$ cat src/rtl/sipo_deser_if.sv
// Handshake/bus bundle for sipo_deser: serial input side, word output side and status.
// The master modport belongs to whoever drives the serial line and consumes words.
interface sipo_deser_if #(
  parameter int WIDTH = 8,
  parameter int CNT_W = $clog2(WIDTH)
) ();
  logic             init;
  logic             si;
  logic             si_valid;
  logic             msb_first;
  logic             out_ready;
  logic             out_valid;
  logic [WIDTH-1:0] out_data;
  logic [CNT_W-1:0] bit_cnt;
  logic             last_bit;
  logic             overrun;

  modport master (
    output init, si, si_valid, msb_first, out_ready,
    input  out_valid, out_data, bit_cnt, last_bit, overrun
  );

  modport slave (
    input  init, si, si_valid, msb_first, out_ready,
    output out_valid, out_data, bit_cnt, last_bit, overrun
  );
endinterface

$ cat src/rtl/sipo_deser.sv
// Serial-in/parallel-out deserializer: bit counter, per-word bit order and a
// one-entry valid/ready output register with sticky overrun flag.
module sipo_deser #(
  parameter int WIDTH = 8,
  parameter int CNT_W = $clog2(WIDTH)
) (
  input  logic         clk,
  input  logic         rst_n,
  sipo_deser_if.slave  bus
);

  localparam logic [CNT_W-1:0] LAST = CNT_W'(WIDTH - 1);

  logic [WIDTH-1:0] r_sh;
  logic [WIDTH-1:0] r_data;
  logic [CNT_W-1:0] r_cnt;
  logic             r_order;
  logic             r_valid;
  logic             r_ovr;

  logic             w_order;
  logic             w_last;
  logic             w_done;
  logic [WIDTH-1:0] w_sh_nxt;

  // Bit order is sampled on the first bit of a word and frozen for the rest.
  assign w_order  = (r_cnt == '0) ? bus.msb_first : r_order;
  assign w_sh_nxt = w_order ? {r_sh[WIDTH-2:0], bus.si} : {bus.si, r_sh[WIDTH-1:1]};
  assign w_last   = bus.si_valid && (r_cnt == LAST);
  assign w_done   = w_last && !bus.init;

  always_ff @(posedge clk or negedge rst_n) begin
    if (!rst_n) begin
      r_sh    <= '0;
      r_data  <= '0;
      r_cnt   <= '0;
      r_order <= 1'b0;
      r_valid <= 1'b0;
      r_ovr   <= 1'b0;
    end else begin
      if (bus.init) begin
        r_sh    <= '0;
        r_cnt   <= '0;
        r_order <= 1'b0;
        r_ovr   <= 1'b0;
      end else if (bus.si_valid) begin
        r_order <= w_order;
        if (w_last) begin
          r_sh  <= '0;
          r_cnt <= '0;
          if (r_valid && !bus.out_ready) begin
            r_ovr <= 1'b1;
          end
        end else begin
          r_sh  <= w_sh_nxt;
          r_cnt <= r_cnt + 1'b1;
        end
      end

      // A completion on the consume edge keeps the buffer full with the new word.
      if (w_done) begin
        r_data  <= w_sh_nxt;
        r_valid <= 1'b1;
      end else if (r_valid && bus.out_ready) begin
        r_valid <= 1'b0;
      end
    end
  end

  assign bus.out_valid = r_valid;
  assign bus.out_data  = r_data;
  assign bus.bit_cnt   = r_cnt;
  assign bus.last_bit  = w_last;
  assign bus.overrun   = r_ovr;

endmodule

$ cat src/flat_wrapper.sv
// flat-port wrapper written by rule: the top's interface ports become plain ports
module sipo_deser_flat 
#(
  parameter int WIDTH = 8,
  parameter int CNT_W = $clog2(WIDTH)
)
  (clk, rst_n, bus_init, bus_si, bus_si_valid, bus_msb_first, bus_out_ready, bus_out_valid, bus_out_data, bus_bit_cnt, bus_last_bit, bus_overrun);
  sipo_deser_if #(.WIDTH(WIDTH), .CNT_W(CNT_W)) bus_i ();
  input  logic clk;
  input  logic rst_n;
  input wire logic [$bits(bus_i.init)-1:0] bus_init;
  input wire logic [$bits(bus_i.si)-1:0] bus_si;
  input wire logic [$bits(bus_i.si_valid)-1:0] bus_si_valid;
  input wire logic [$bits(bus_i.msb_first)-1:0] bus_msb_first;
  input wire logic [$bits(bus_i.out_ready)-1:0] bus_out_ready;
  output wire logic [$bits(bus_i.out_valid)-1:0] bus_out_valid;
  output wire logic [$bits(bus_i.out_data)-1:0] bus_out_data;
  output wire logic [$bits(bus_i.bit_cnt)-1:0] bus_bit_cnt;
  output wire logic [$bits(bus_i.last_bit)-1:0] bus_last_bit;
  output wire logic [$bits(bus_i.overrun)-1:0] bus_overrun;
  assign bus_i.init = bus_init;
  assign bus_i.si = bus_si;
  assign bus_i.si_valid = bus_si_valid;
  assign bus_i.msb_first = bus_msb_first;
  assign bus_i.out_ready = bus_out_ready;
  assign bus_out_valid = bus_i.out_valid;
  assign bus_out_data = bus_i.out_data;
  assign bus_bit_cnt = bus_i.bit_cnt;
  assign bus_last_bit = bus_i.last_bit;
  assign bus_overrun = bus_i.overrun;
  sipo_deser #(.WIDTH(WIDTH), .CNT_W(CNT_W)) u_core (.clk(clk), .rst_n(rst_n), .bus(bus_i));
endmodule
$ cat config.mk
export PLATFORM = ihp-sg13g2
export DESIGN_NAME = sipo_deser_flat
export DESIGN_NICKNAME = d
export VERILOG_FILES = /design/src/rtl/sipo_deser_if.sv /design/src/rtl/sipo_deser.sv /design/src/flat_wrapper.sv
export SDC_FILE = /design/constraint.sdc
export NUM_CORES = 1
export LEC_CHECK = 0
export BUFFER_PORTS_ARGS = -buffer_cell sg13g2_buf_1
export CAP_MARGIN = 20
export CORE_MARGIN = 30
export CORE_UTILIZATION = 40
export DETAILED_ROUTE_END_ITERATION = 10
export PLACE_DENSITY = 0.63
export RECOVER_POWER = 50
export SLEW_MARGIN = 20
export SYNTH_ARGS = -nofsm -noshare
export SYNTH_HDL_FRONTEND = slang
export SYNTH_SLANG_ARGS = --single-unit
$ cat constraint.sdc
create_clock -name clk -period 2.15 [get_ports clk]
set_clock_uncertainty 0.2 [all_clocks]
set_input_delay 0.3225 -clock clk [delete_from_list [all_inputs] [get_ports clk]]
set_output_delay 0.3225 -clock clk [all_outputs]
set_load 0.05 [all_outputs]
Word level (Yosys, flattened, before mapping)
Cells that the tools add are included.
Cells by class
  $add $sub $neg: 1
  equal/unequal tests: 1
  multiplexer cells: 16
  reduce and logical (&&, ||, !) cells: 12
Operators with widths (count)
  two-way mux 8 bit: 4
  two-way mux 1 bit: 9
  two-way mux 3 bit: 3
  nonzero test 2 bit: 4
  logical AND 1 bit: 4
  adder 3 x 1 -> 3 bit (second input constant): 1
  == test 3 bit (second input constant): 1
  zero test 3 bit: 1
  AND reduction 3 bit: 1
  zero test 1 bit: 2
Storage, ports and cells
  register bits after elaboration: 22
  input bits: 7
  output and inout bits: 14
  logic and storage cells: 36

Depth between registers and ports, before layout
Gate-level depths: netlist of the first run.
  depth after elaboration: 6
  mapped depth: 5

Least setup slack after synthesis of the first run
No wires, ideal clock.
  path type: reg2reg
  start point: register u_core.r_cnt[0], in the netlist u_core.bus.bit_cnt[0]
  end point: register u_core.r_data[0], in the netlist u_core.bus.out_data[0]
  arrival: 1.099 ns
  path slack: 0.727 ns
  cell stages (with the launch flop): 5
  path buffers: 1
  period minus slack after synthesis: 1.423 ns
  path through: dfrbpq_1 -> and4_2 -> nor2b_2 -> buf_8 -> mux2_1
Between the ends
  cells in the longest elaborated chain, start to end: 3
  elaborated cells between the ends (all ways): 6
  classes of those cells: eq/ne (1); mux (2); reduce/logical (3)
RTL lines
  from (decl): RTL line sipo_deser.sv:16  | logic [CNT_W-1:0] r_cnt;
  from (signal assigned): RTL line sipo_deser.sv:56  | r_cnt <= r_cnt + 1'b1;
  == test 3 bit: RTL line sipo_deser.sv:29  | assign w_last = bus.si_valid && (r_cnt == LAST);
  logical AND 1 bit: RTL line sipo_deser.sv:29
  via bus_last_bit: RTL line flat_wrapper.sv:19  | output wire logic [$bits(bus_i.last_bit)-1:0] bus_last_bit;
  logical AND 1 bit: RTL line sipo_deser.sv:30  | assign w_done = w_last && !bus.init;
  to (signal assigned): RTL line sipo_deser.sv:62  | r_data <= w_sh_nxt;
  to (decl): RTL line sipo_deser.sv:15  | logic [WIDTH-1:0] r_data;
The timed path passes the listed nets, and every way through them passes these cells.
A chain may end at the register's enable or synchronous reset.

Worst setup path in the final report of the first run
  start point: input port bus_si_valid
  end point: output port bus_last_bit
Between the ends
  cells in the longest elaborated chain, start to end: 1
RTL lines
  from (decl): RTL line flat_wrapper.sv:13  | input wire logic [$bits(bus_i.si_valid)-1:0] bus_si_valid;
  logical AND 1 bit: RTL line sipo_deser.sv:29
  to (decl): RTL line flat_wrapper.sv:19
No other way between the ends.

==> results of run 1 <==
## sequential cells by signal (all words and copies together), names as in the netlist
signal and cells:
u_core.bus.out_data 8, u_core.r_sh 8, u_core.bus.bit_cnt 3, u_core.bus.out_valid 1, u_core.bus.overrun 1, u_core.r_order 1
## synth_stat cells, drive strengths merged
cell,count
nor3,1
nor2b,3
xnor2,1
inv,1
or2,1
xor2,2
nor2,5
nand3,3
and2,9
a21oi,2
buf,7
mux2,32
and4,1
a21o,9
dfrbpq,22
nand2,1
## critical path, delay by kind of cell
family | cells | cell delay, ns
simple gates | 1 | 0.23
buf+inv | 2 | 0.36
## metal layers
metal / vias to the layer above / track usage [%]
Metal1: 416 / -
Metal2: 374 / 7.05
Metal3: 0 / 5.21
Metal4: 0 / 0
Metal5: - / 0
## cell type report
type | count | area, um^2
Fill cell | 323 | 2910
Sequential cell | 22 | 1080
Inverter | 1 | 5.44
Multi-Input combinational cell | 70 | 974
Clock buffer | 5 | 72.6
Timing Repair Buffer | 26 | 189
Clock inverter | 2 | 10.9
## per-stage QoR
step                setup slack, ns  instance area, um^2  total power, mW
finish                        0.720                 2330            0.819
global route                  0.690                 2330            0.843
CTS                           0.714                 2330            0.826
detailed placement            0.571                 2250            0.647
global placement              0.600                 2250            0.646
floorplan                     0.727                 2160            0.632
## worst paths after layout
kind / startpoint / to / slack [ns] / cells past startpoint
min in group asynchronous: rst_n / u_core.r_sh[7] / 0.29 / 1
worst max-delay path: bus_si_valid / bus_last_bit / 0.72 / 3
worst max register to register: u_core.bus.bit_cnt[0] / u_core.bus.out_data[5] / 0.80 / 4
worst min register to register: u_core.bus.overrun / u_core.bus.overrun / 0.09 / 2
max in group asynchronous: rst_n / u_core.r_order / 1.16 / 2
worst min-delay path: u_core.bus.overrun / u_core.bus.overrun / 0.09 / 2
## power by group through the flow
stage | sequential [mW] | combinational (mW) | clock [mW]
final | 0.569 | 0.0701 | 0.180
after global routing | 0.569 | 0.0758 | 0.199
after CTS | 0.568 | 0.0712 | 0.186
after detailed placement | 0.576 | 0.0711 | 0
after global placement | 0.575 | 0.0704 | 0
after floorplan | 0.581 | 0.0513 | 0
## logic make-up after synthesis
family,Yosys count,share of synthesized area (%)
AO/OA/AOI/OAI,11,6.12
AND/OR/NAND/NOR,24,10.1
XOR/XNOR,3,2.01
multiplexers,32,26.8
flip-flops,22,49.8
buffers and inverters,8,5.12
==> impl_metrics.ini, run 1 <==
[cts]
cts_tree = built
numCtsBuffers = 5
cts.sinks = 22
cts_max_level = 2
insertion_delay_ns = 0.19
path_clk_slew_ns = 0.04
cts_resized = 0
ctsHoldBuffers = 0
clockBufferDepth = 2
post-cts-setup-buffers = 0
root_buffer = buf_4

[sta]
worst_slew_pin_slew_ns = 0.321
drv_fanout = 0
finalCritPeriodShare_pct = 66.5
tns_ns = 0
rsz0062_at_grt = false
report.final.slew_viol_count = 0
fmax_ghz = 0.699
slew_headroom_pct = 87.2
hold_viol = 0
whs_ns = 0.0914
setup_viol = 0
min_period_ns = 1.43

[detailed_routing]
wl_metal3_um = 1690
drt.antenna.violating_nets = 0
firstDrtPassIters = 3
wl_metal2_um = 2060
drtIter0Drc = 31
vias_per_cell = 6.27
wl_per_cell_um = 29.7
wl_metal4_um = 0
drcViolationCount = 0
top_layer_used = Metal3
drt-total-wl_um = 3740
vias = 790

[global_route]
groute.usage.overall_pct = 3.02
grt_pass1_vias = 880
grt_antenna_before_repair = 0
overflow = 0
grt_max_degree = 9
grt_pass1_wl_um = 5700

[placed_design]
port_buffers = 20
dp.cells = 119
gp_congestion = 0.492
hpwl_um = 2850

[synth]
synth.avg_cell_area_um2 = 21.6
seq_area_frac_synth_pct = 49.8
ys_warn_count = 1
yosysTopAreaCell = dfrbpq_1
syn_inst = 100
synth.top_cell.area_share_pct = 49.8
mappedNetlistNets = 107
yosys-top-cells-area = dfrbpq_1 50%, mux2_1 27%, a21o_1 5.3%
syn-cell-area_mm2 = 0.00216
synth_seq_cells = 22
synth.distinct_cells = 19

[cells_and_area]
area_growth_pct = 7.72
insertedDiodeCount = 0
finalNetCount = 133
layout-drive-gt1-share_pct = 5.56
post-route-util_pct = 44.5
mostFrequentLayoutCell = mux2_1
mostFrequentLayoutCells = 32 x mux2_1, 26 x buf_1, 22 x dfrbpq_1
instances_no_fill = 126

[worst_setup_path]
start_kind = primary input
worstPathCellList = buf_1, and4_2, buf_1
crit_path_max_incr_delay_ns = 0.23
arrival_ns = 0.91
cp_max_fo = 8
cpMaxStageDelayCell = and4_2
end_kind = output port
cp_common_cell = buf_1
worstPathRequired_ns = 1.63
crit_type = primary input to output port

[floorplan]
dieWidth_um = 134
taps = 0
rows = 19
io_pins = 21
coreArea_mm2 = 0.00524
die_area_mm2 = 0.0178
dieHeight_um = 134
start_util_pct = 41.3

[power]
p_int_mw = 0.685
pwr-share-seq_pct = 69.4
power.share.switching_pct = 16.4
pwr-share-comb_pct = 8.6
power.switching_mw = 0.134
peakVddDrop_mv = 1.33
p_leak_nw = 190
clkPwrFrac_pct = 22.0
powerDensity_mw_per_mm2 = 351

[status]
status = finished, final reports clean

[job]
cap_viol_max_count = 0

[min_path]
hold_path_class = flip-flop to flip-flop
Power figures use the tool's default switching activity.
==> run 2, diff against run 1 <==
clock period = 1.32 ns   (was 2.15 ns; I/O delays follow)
==> impl_metrics.ini, run 2 (synthesis gave the netlist of run 1 again) <==
[status]
status = finished, final reports clean

[worst_setup_path]
r2r-start = u_core.bus.bit_cnt[2]
reg2reg_depth = 4
worstSetupStartpoint = u_core.bus.bit_cnt[0]
r2r_setup_slack_ns = 0.08
worstPathRequired_ns = 0.92
end_kind = output port
arrival_ns = 0.86
start_kind = flip-flop
timing.rr.end = u_core.r_sh[0]
cp_max_fo = 7
crit_type = flip-flop to output port
setup.worst_path.end = bus_last_bit

[cts]
root_buffer = buf_4
clockBufferDepth = 2
numCtsBuffers = 5
ctsHoldBuffers = 0
cts_max_level = 2
cts.sinks = 22
cts_tree = built
cts_resized = 0
insertion_delay_ns = 0.19
post-cts-setup-buffers = 0
path_clk_slew_ns = 0.05

[cells_and_area]
fillers = 328
area_growth_pct = 11.0
mostFrequentLayoutCells = 32 x mux2_1, 28 x buf_1, 19 x dfrbpq_1
layout-drive-gt1-share_pct = 10.6
mostFrequentLayoutCell = mux2_1
finalNetCount = 138
insertedDiodeCount = 0
final_cell_area_mm2 = 0.00240

[power]
power.share.switching_pct = 16.2
clkPwrFrac_pct = 22.3
peakVddDrop_mv = 4.57
power.switching_mw = 0.218
pwr-share-comb_pct = 8.8
p_leak_nw = 185
p_int_mw = 1.13
powerDensity_mw_per_mm2 = 562
pwr-share-seq_pct = 68.9

[sta]
min_period_ns = 1.26
fmax_ghz = 0.795
tns_ns = 0
drv_fanout = 0
rsz0062_at_grt = false
hold_viol = 0
slew_headroom_pct = 90.5
setup_viol = 0
fin_ws_ns = 0.0626
report.final.slew_viol_count = 0
worst_slew_pin_slew_ns = 0.239
finalCritPeriodShare_pct = 95.3

[global_route]
groute.usage.overall_pct = 2.93
grt_max_degree = 9
grt_pass1_wl_um = 5700
grt_antenna_before_repair = 0
grt_pass1_vias = 895
overflow = 0

[detailed_routing]
drtIter0Drc = 15
vias = 768
wl_per_cell_um = 27.3
drcViolationCount = 0
drt.antenna.violating_nets = 0
firstDrtPassIters = 2
drt-total-wl_um = 3610
vias_per_cell = 5.82

[floorplan]
start_util_pct = 41.3
dieWidth_um = 134
dieHeight_um = 134
die_area_mm2 = 0.0178
taps = 0
io_pins = 21
rows = 19
coreArea_mm2 = 0.00524

[placed_design]
port_buffers = 20
dpl_cell_area_mm2 = 0.00231
hpwl_um = 2880
place_ws_ns = 0.0932
gp_congestion = 0.492

[min_path]
hold_path_class = primary input to flip-flop

[job]
cap_viol_max_count = 0
-- run 2: cell types whose count changed in the layout (fill, tap and decap cells not counted), sizes merged --
| cell | change |
|---|---|
| buf | +6 |
-- run 2: metal layers --
layer / GRT usage [%] / wire, um / up-vias
Metal5: 0 / 0 / -
Metal2: 7.21 / 2020 / 341
Metal3: 4.77 / 1590 / 0
Metal1: - / - / 427
Metal4: 0 / 0 / 0
-- run 2: area by class of cell --
cell class	instances	area, um^2	share of cell area (%)
Clock inverter	2	10.9	0.454
Timing Repair Buffer	31	247	10.3
Inverter	1	5.44	0.227
Sequential cell	22	1080	45.1
Clock buffer	6	79.8	3.33
Multi-Input combinational cell	70	974	40.6
-- run 2: stage by stage --
| step | power (mW) | util (%) | std cells | hold slack (ns) |
|---|---|---|---|---|
| after global placement | 1.06 | 44.1 | 124 | 0.0939 |
| after global routing | 1.39 | 45.8 | 132 | 0.0292 |
| after floorplan | 1.03 | - | 100 | 0.0950 |
| final | 1.35 | 45.8 | 132 | 0.0296 |
| after CTS | 1.36 | 45.8 | 132 | 0.0282 |
| after detailed placement | 1.06 | 44.1 | 124 | 0.0862 |
-- run 2: worst min path at each step --
| stage | startpoint | endpoint | depth (start not counted) |
|---|---|---|---|
| finish | bus_out_ready | u_core.bus.out_valid | 3 |
| global route | bus_out_ready | u_core.bus.out_valid | 3 |
| CTS | bus_out_ready | u_core.bus.out_valid | 3 |
| detailed placement | u_core.bus.overrun | u_core.bus.overrun | 2 |
| global placement | u_core.bus.overrun | u_core.bus.overrun | 2 |
| floorplan | rst_n | u_core.bus.out_data[0] | 0 |
-- run 2: power groups by stage --
stage | sequential [mW] | clock (mW) | combinational, mW
4_1_cts | 0.929 | 0.308 | 0.121
2_1_floorplan | 0.948 | 0 | 0.0836
3_5_place_dp | 0.941 | 0 | 0.120
6_report | 0.930 | 0.301 | 0.119
5_1_grt | 0.930 | 0.333 | 0.128
3_3_place_gp | 0.941 | 0 | 0.119
-- run 2: critical path: stages (launching register included) --
cell and delay, ns:
dfrbpq_2 0.23, and4_2 0.21, buf_1 0.23
==> run 3, diff against run 2 <==
BUFFER_PORTS_ARGS = not set   (was -buffer_cell sg13g2_buf_1)
DONT_BUFFER_PORTS = 1   (was not set)
PLACE_DENSITY = 0.58   (was 0.63)
==> impl_metrics.ini, run 3 (synthesis gave the netlist of run 1 again) <==
[cts]
root_buffer = buf_4
insertion_delay_ns = 0.19
numCtsBuffers = 5
post-cts-setup-buffers = 0
path_clk_slew_ns = 0.05
cts_tree = built
cts_resized = 0
cts_max_level = 2
cts.sinks = 22
clockBufferDepth = 2

[power]
pwr-share-comb_pct = 8.7
peakVddDrop_mv = 2.48
p_int_mw = 1.13
clkPwrFrac_pct = 22.6
power.share.switching_pct = 16.1
p_leak_nw = 195
powerDensity_mw_per_mm2 = 578
pwr-share-seq_pct = 68.6
finalPower_mw = 1.35
power.switching_mw = 0.218

[worst_setup_path]
cp_max_fo = 5
path_depth = 2
arrival_ns = 0.84
start_kind = flip-flop
worstPathCellList = and4_2, buf_1
end_kind = output port
crit_family = buffers and inverters
path_buf_inv = 1
r2r_setup_slack_ns = 0.10
cpMaxStageDelayCell = buf_1
crit_type = flip-flop to output port
reg2reg_depth = 4
worstPathRequired_ns = 0.92
crit_path_max_incr_delay_ns = 0.23

[cells_and_area]
insertedDiodeCount = 0
post-route-util_pct = 44.6
mostFrequentLayoutCell = mux2_1
layout-drive-gt1-share_pct = 5.79
finalNetCount = 127
area_growth_pct = 8.05
mostFrequentLayoutCells = 32 x mux2_1, 21 x dfrbpq_1, 16 x buf_1

[global_route]
groute.usage.overall_pct = 2.99
grt_pass1_wl_um = 5680
grt_antenna_before_repair = 0
grt_pass1_vias = 819
overflow = 0
grt_max_degree = 23

[placed_design]
hpwl_um = 2700
port_buffers = 0
gp_congestion = 0.505

[sta]
rsz0062_at_grt = false
setup_viol = 0
report.final.slew_viol_count = 0
drv_fanout = 0
worst_slew_pin_slew_ns = 0.285
min_period_ns = 1.24
finalCritPeriodShare_pct = 93.9
fmax_ghz = 0.807
tns_ns = 0
slew_headroom_pct = 88.7
hold_viol = 0

[floorplan]
dieWidth_um = 134
start_util_pct = 41.3
taps = 0
dieHeight_um = 134
rows = 19
io_pins = 21
die_area_mm2 = 0.0178
coreArea_mm2 = 0.00524

[detailed_routing]
vias_per_cell = 6.19
wl_metal3_um = 1840
drtIter0Drc = 12
drt-total-wl_um = 3740
wl_metal4_um = 15
firstDrtPassIters = 2
wl_per_cell_um = 30.9
drt.antenna.violating_nets = 0
vias = 749
wl_metal2_um = 1880
drcViolationCount = 0

[min_path]
worst_hold_path.num_cells = 3
hold_path_class = primary input to flip-flop

[status]
status = finished, final reports clean

[job]
cap_viol_max_count = 0
-- run 3: cell types whose count changed in the layout (fill, tap and decap cells not counted), sizes merged --
cell,delta
buf,-16
dlygate4sd3,+5
-- run 3: worst reg2reg max path, stage delays in order, from the launching register on --
cell and delay (ns):
dfrbpq_1 0.22, and4_2 0.20, nor2b_1 0.12, buf_1 0.18, mux2_1 0.19
-- run 3: per-stage QoR --
stage          cells  hold WS, ns  setup WS (ns)  area [um^2]
2_1_floorplan    100       0.0950         0.0144         2170
3_3_place_gp     104       0.0562          0.129         2140
3_5_place_dp     104       0.0579          0.128         2140
4_1_cts          117       0.0945         0.0220         2320
5_1_grt          121        0.104         0.0257         2340
6_report         121       0.0921         0.0806         2340
-- run 3: final cells by class --
cell class	count	area [um^2]
clock inverter	2	10.9
timing repair buffer	20	191
fill	301	2900
multi-input combinational	70	971
sequential	22	1080
clock buffer	6	79.8
inverter	1	5.44
-- run 3: repair_timing --
action	CTS	global route
hold buffers	5	0
endpoints found under the hold margin	28	0
setup endpoints to repair	0	0
-- run 3: worst paths after layout --
path	end	from
setup / recovery	bus_last_bit	u_core.bus.bit_cnt[1]
hold / removal	u_core.r_sh[1]	bus_init
setup reg to reg	u_core.bus.out_data[4]	u_core.bus.bit_cnt[1]
hold reg to reg	u_core.bus.bit_cnt[0]	u_core.bus.bit_cnt[0]
max in group asynchronous	u_core.r_order	rst_n
min in group asynchronous	u_core.r_sh[6]	rst_n
-- run 3: metal layers --
| layer | track usage (%) | part of all wire (%) |
|---|---|---|
| Metal5 | 0 | 0 |
| Metal4 | 0 | 0.40 |
| Metal3 | 5.17 | 49 |
| Metal2 | 6.95 | 50 |
-- run 3: power groups by stage --
stage / Combinational [mW] / Sequential, mW / Clock (mW)
floorplan: 0.0836 / 0.948 / 0
global placement: 0.0963 / 0.940 / 0
detailed placement: 0.0968 / 0.940 / 0
CTS: 0.117 / 0.927 / 0.316
global route: 0.127 / 0.927 / 0.337
finish: 0.118 / 0.927 / 0.306
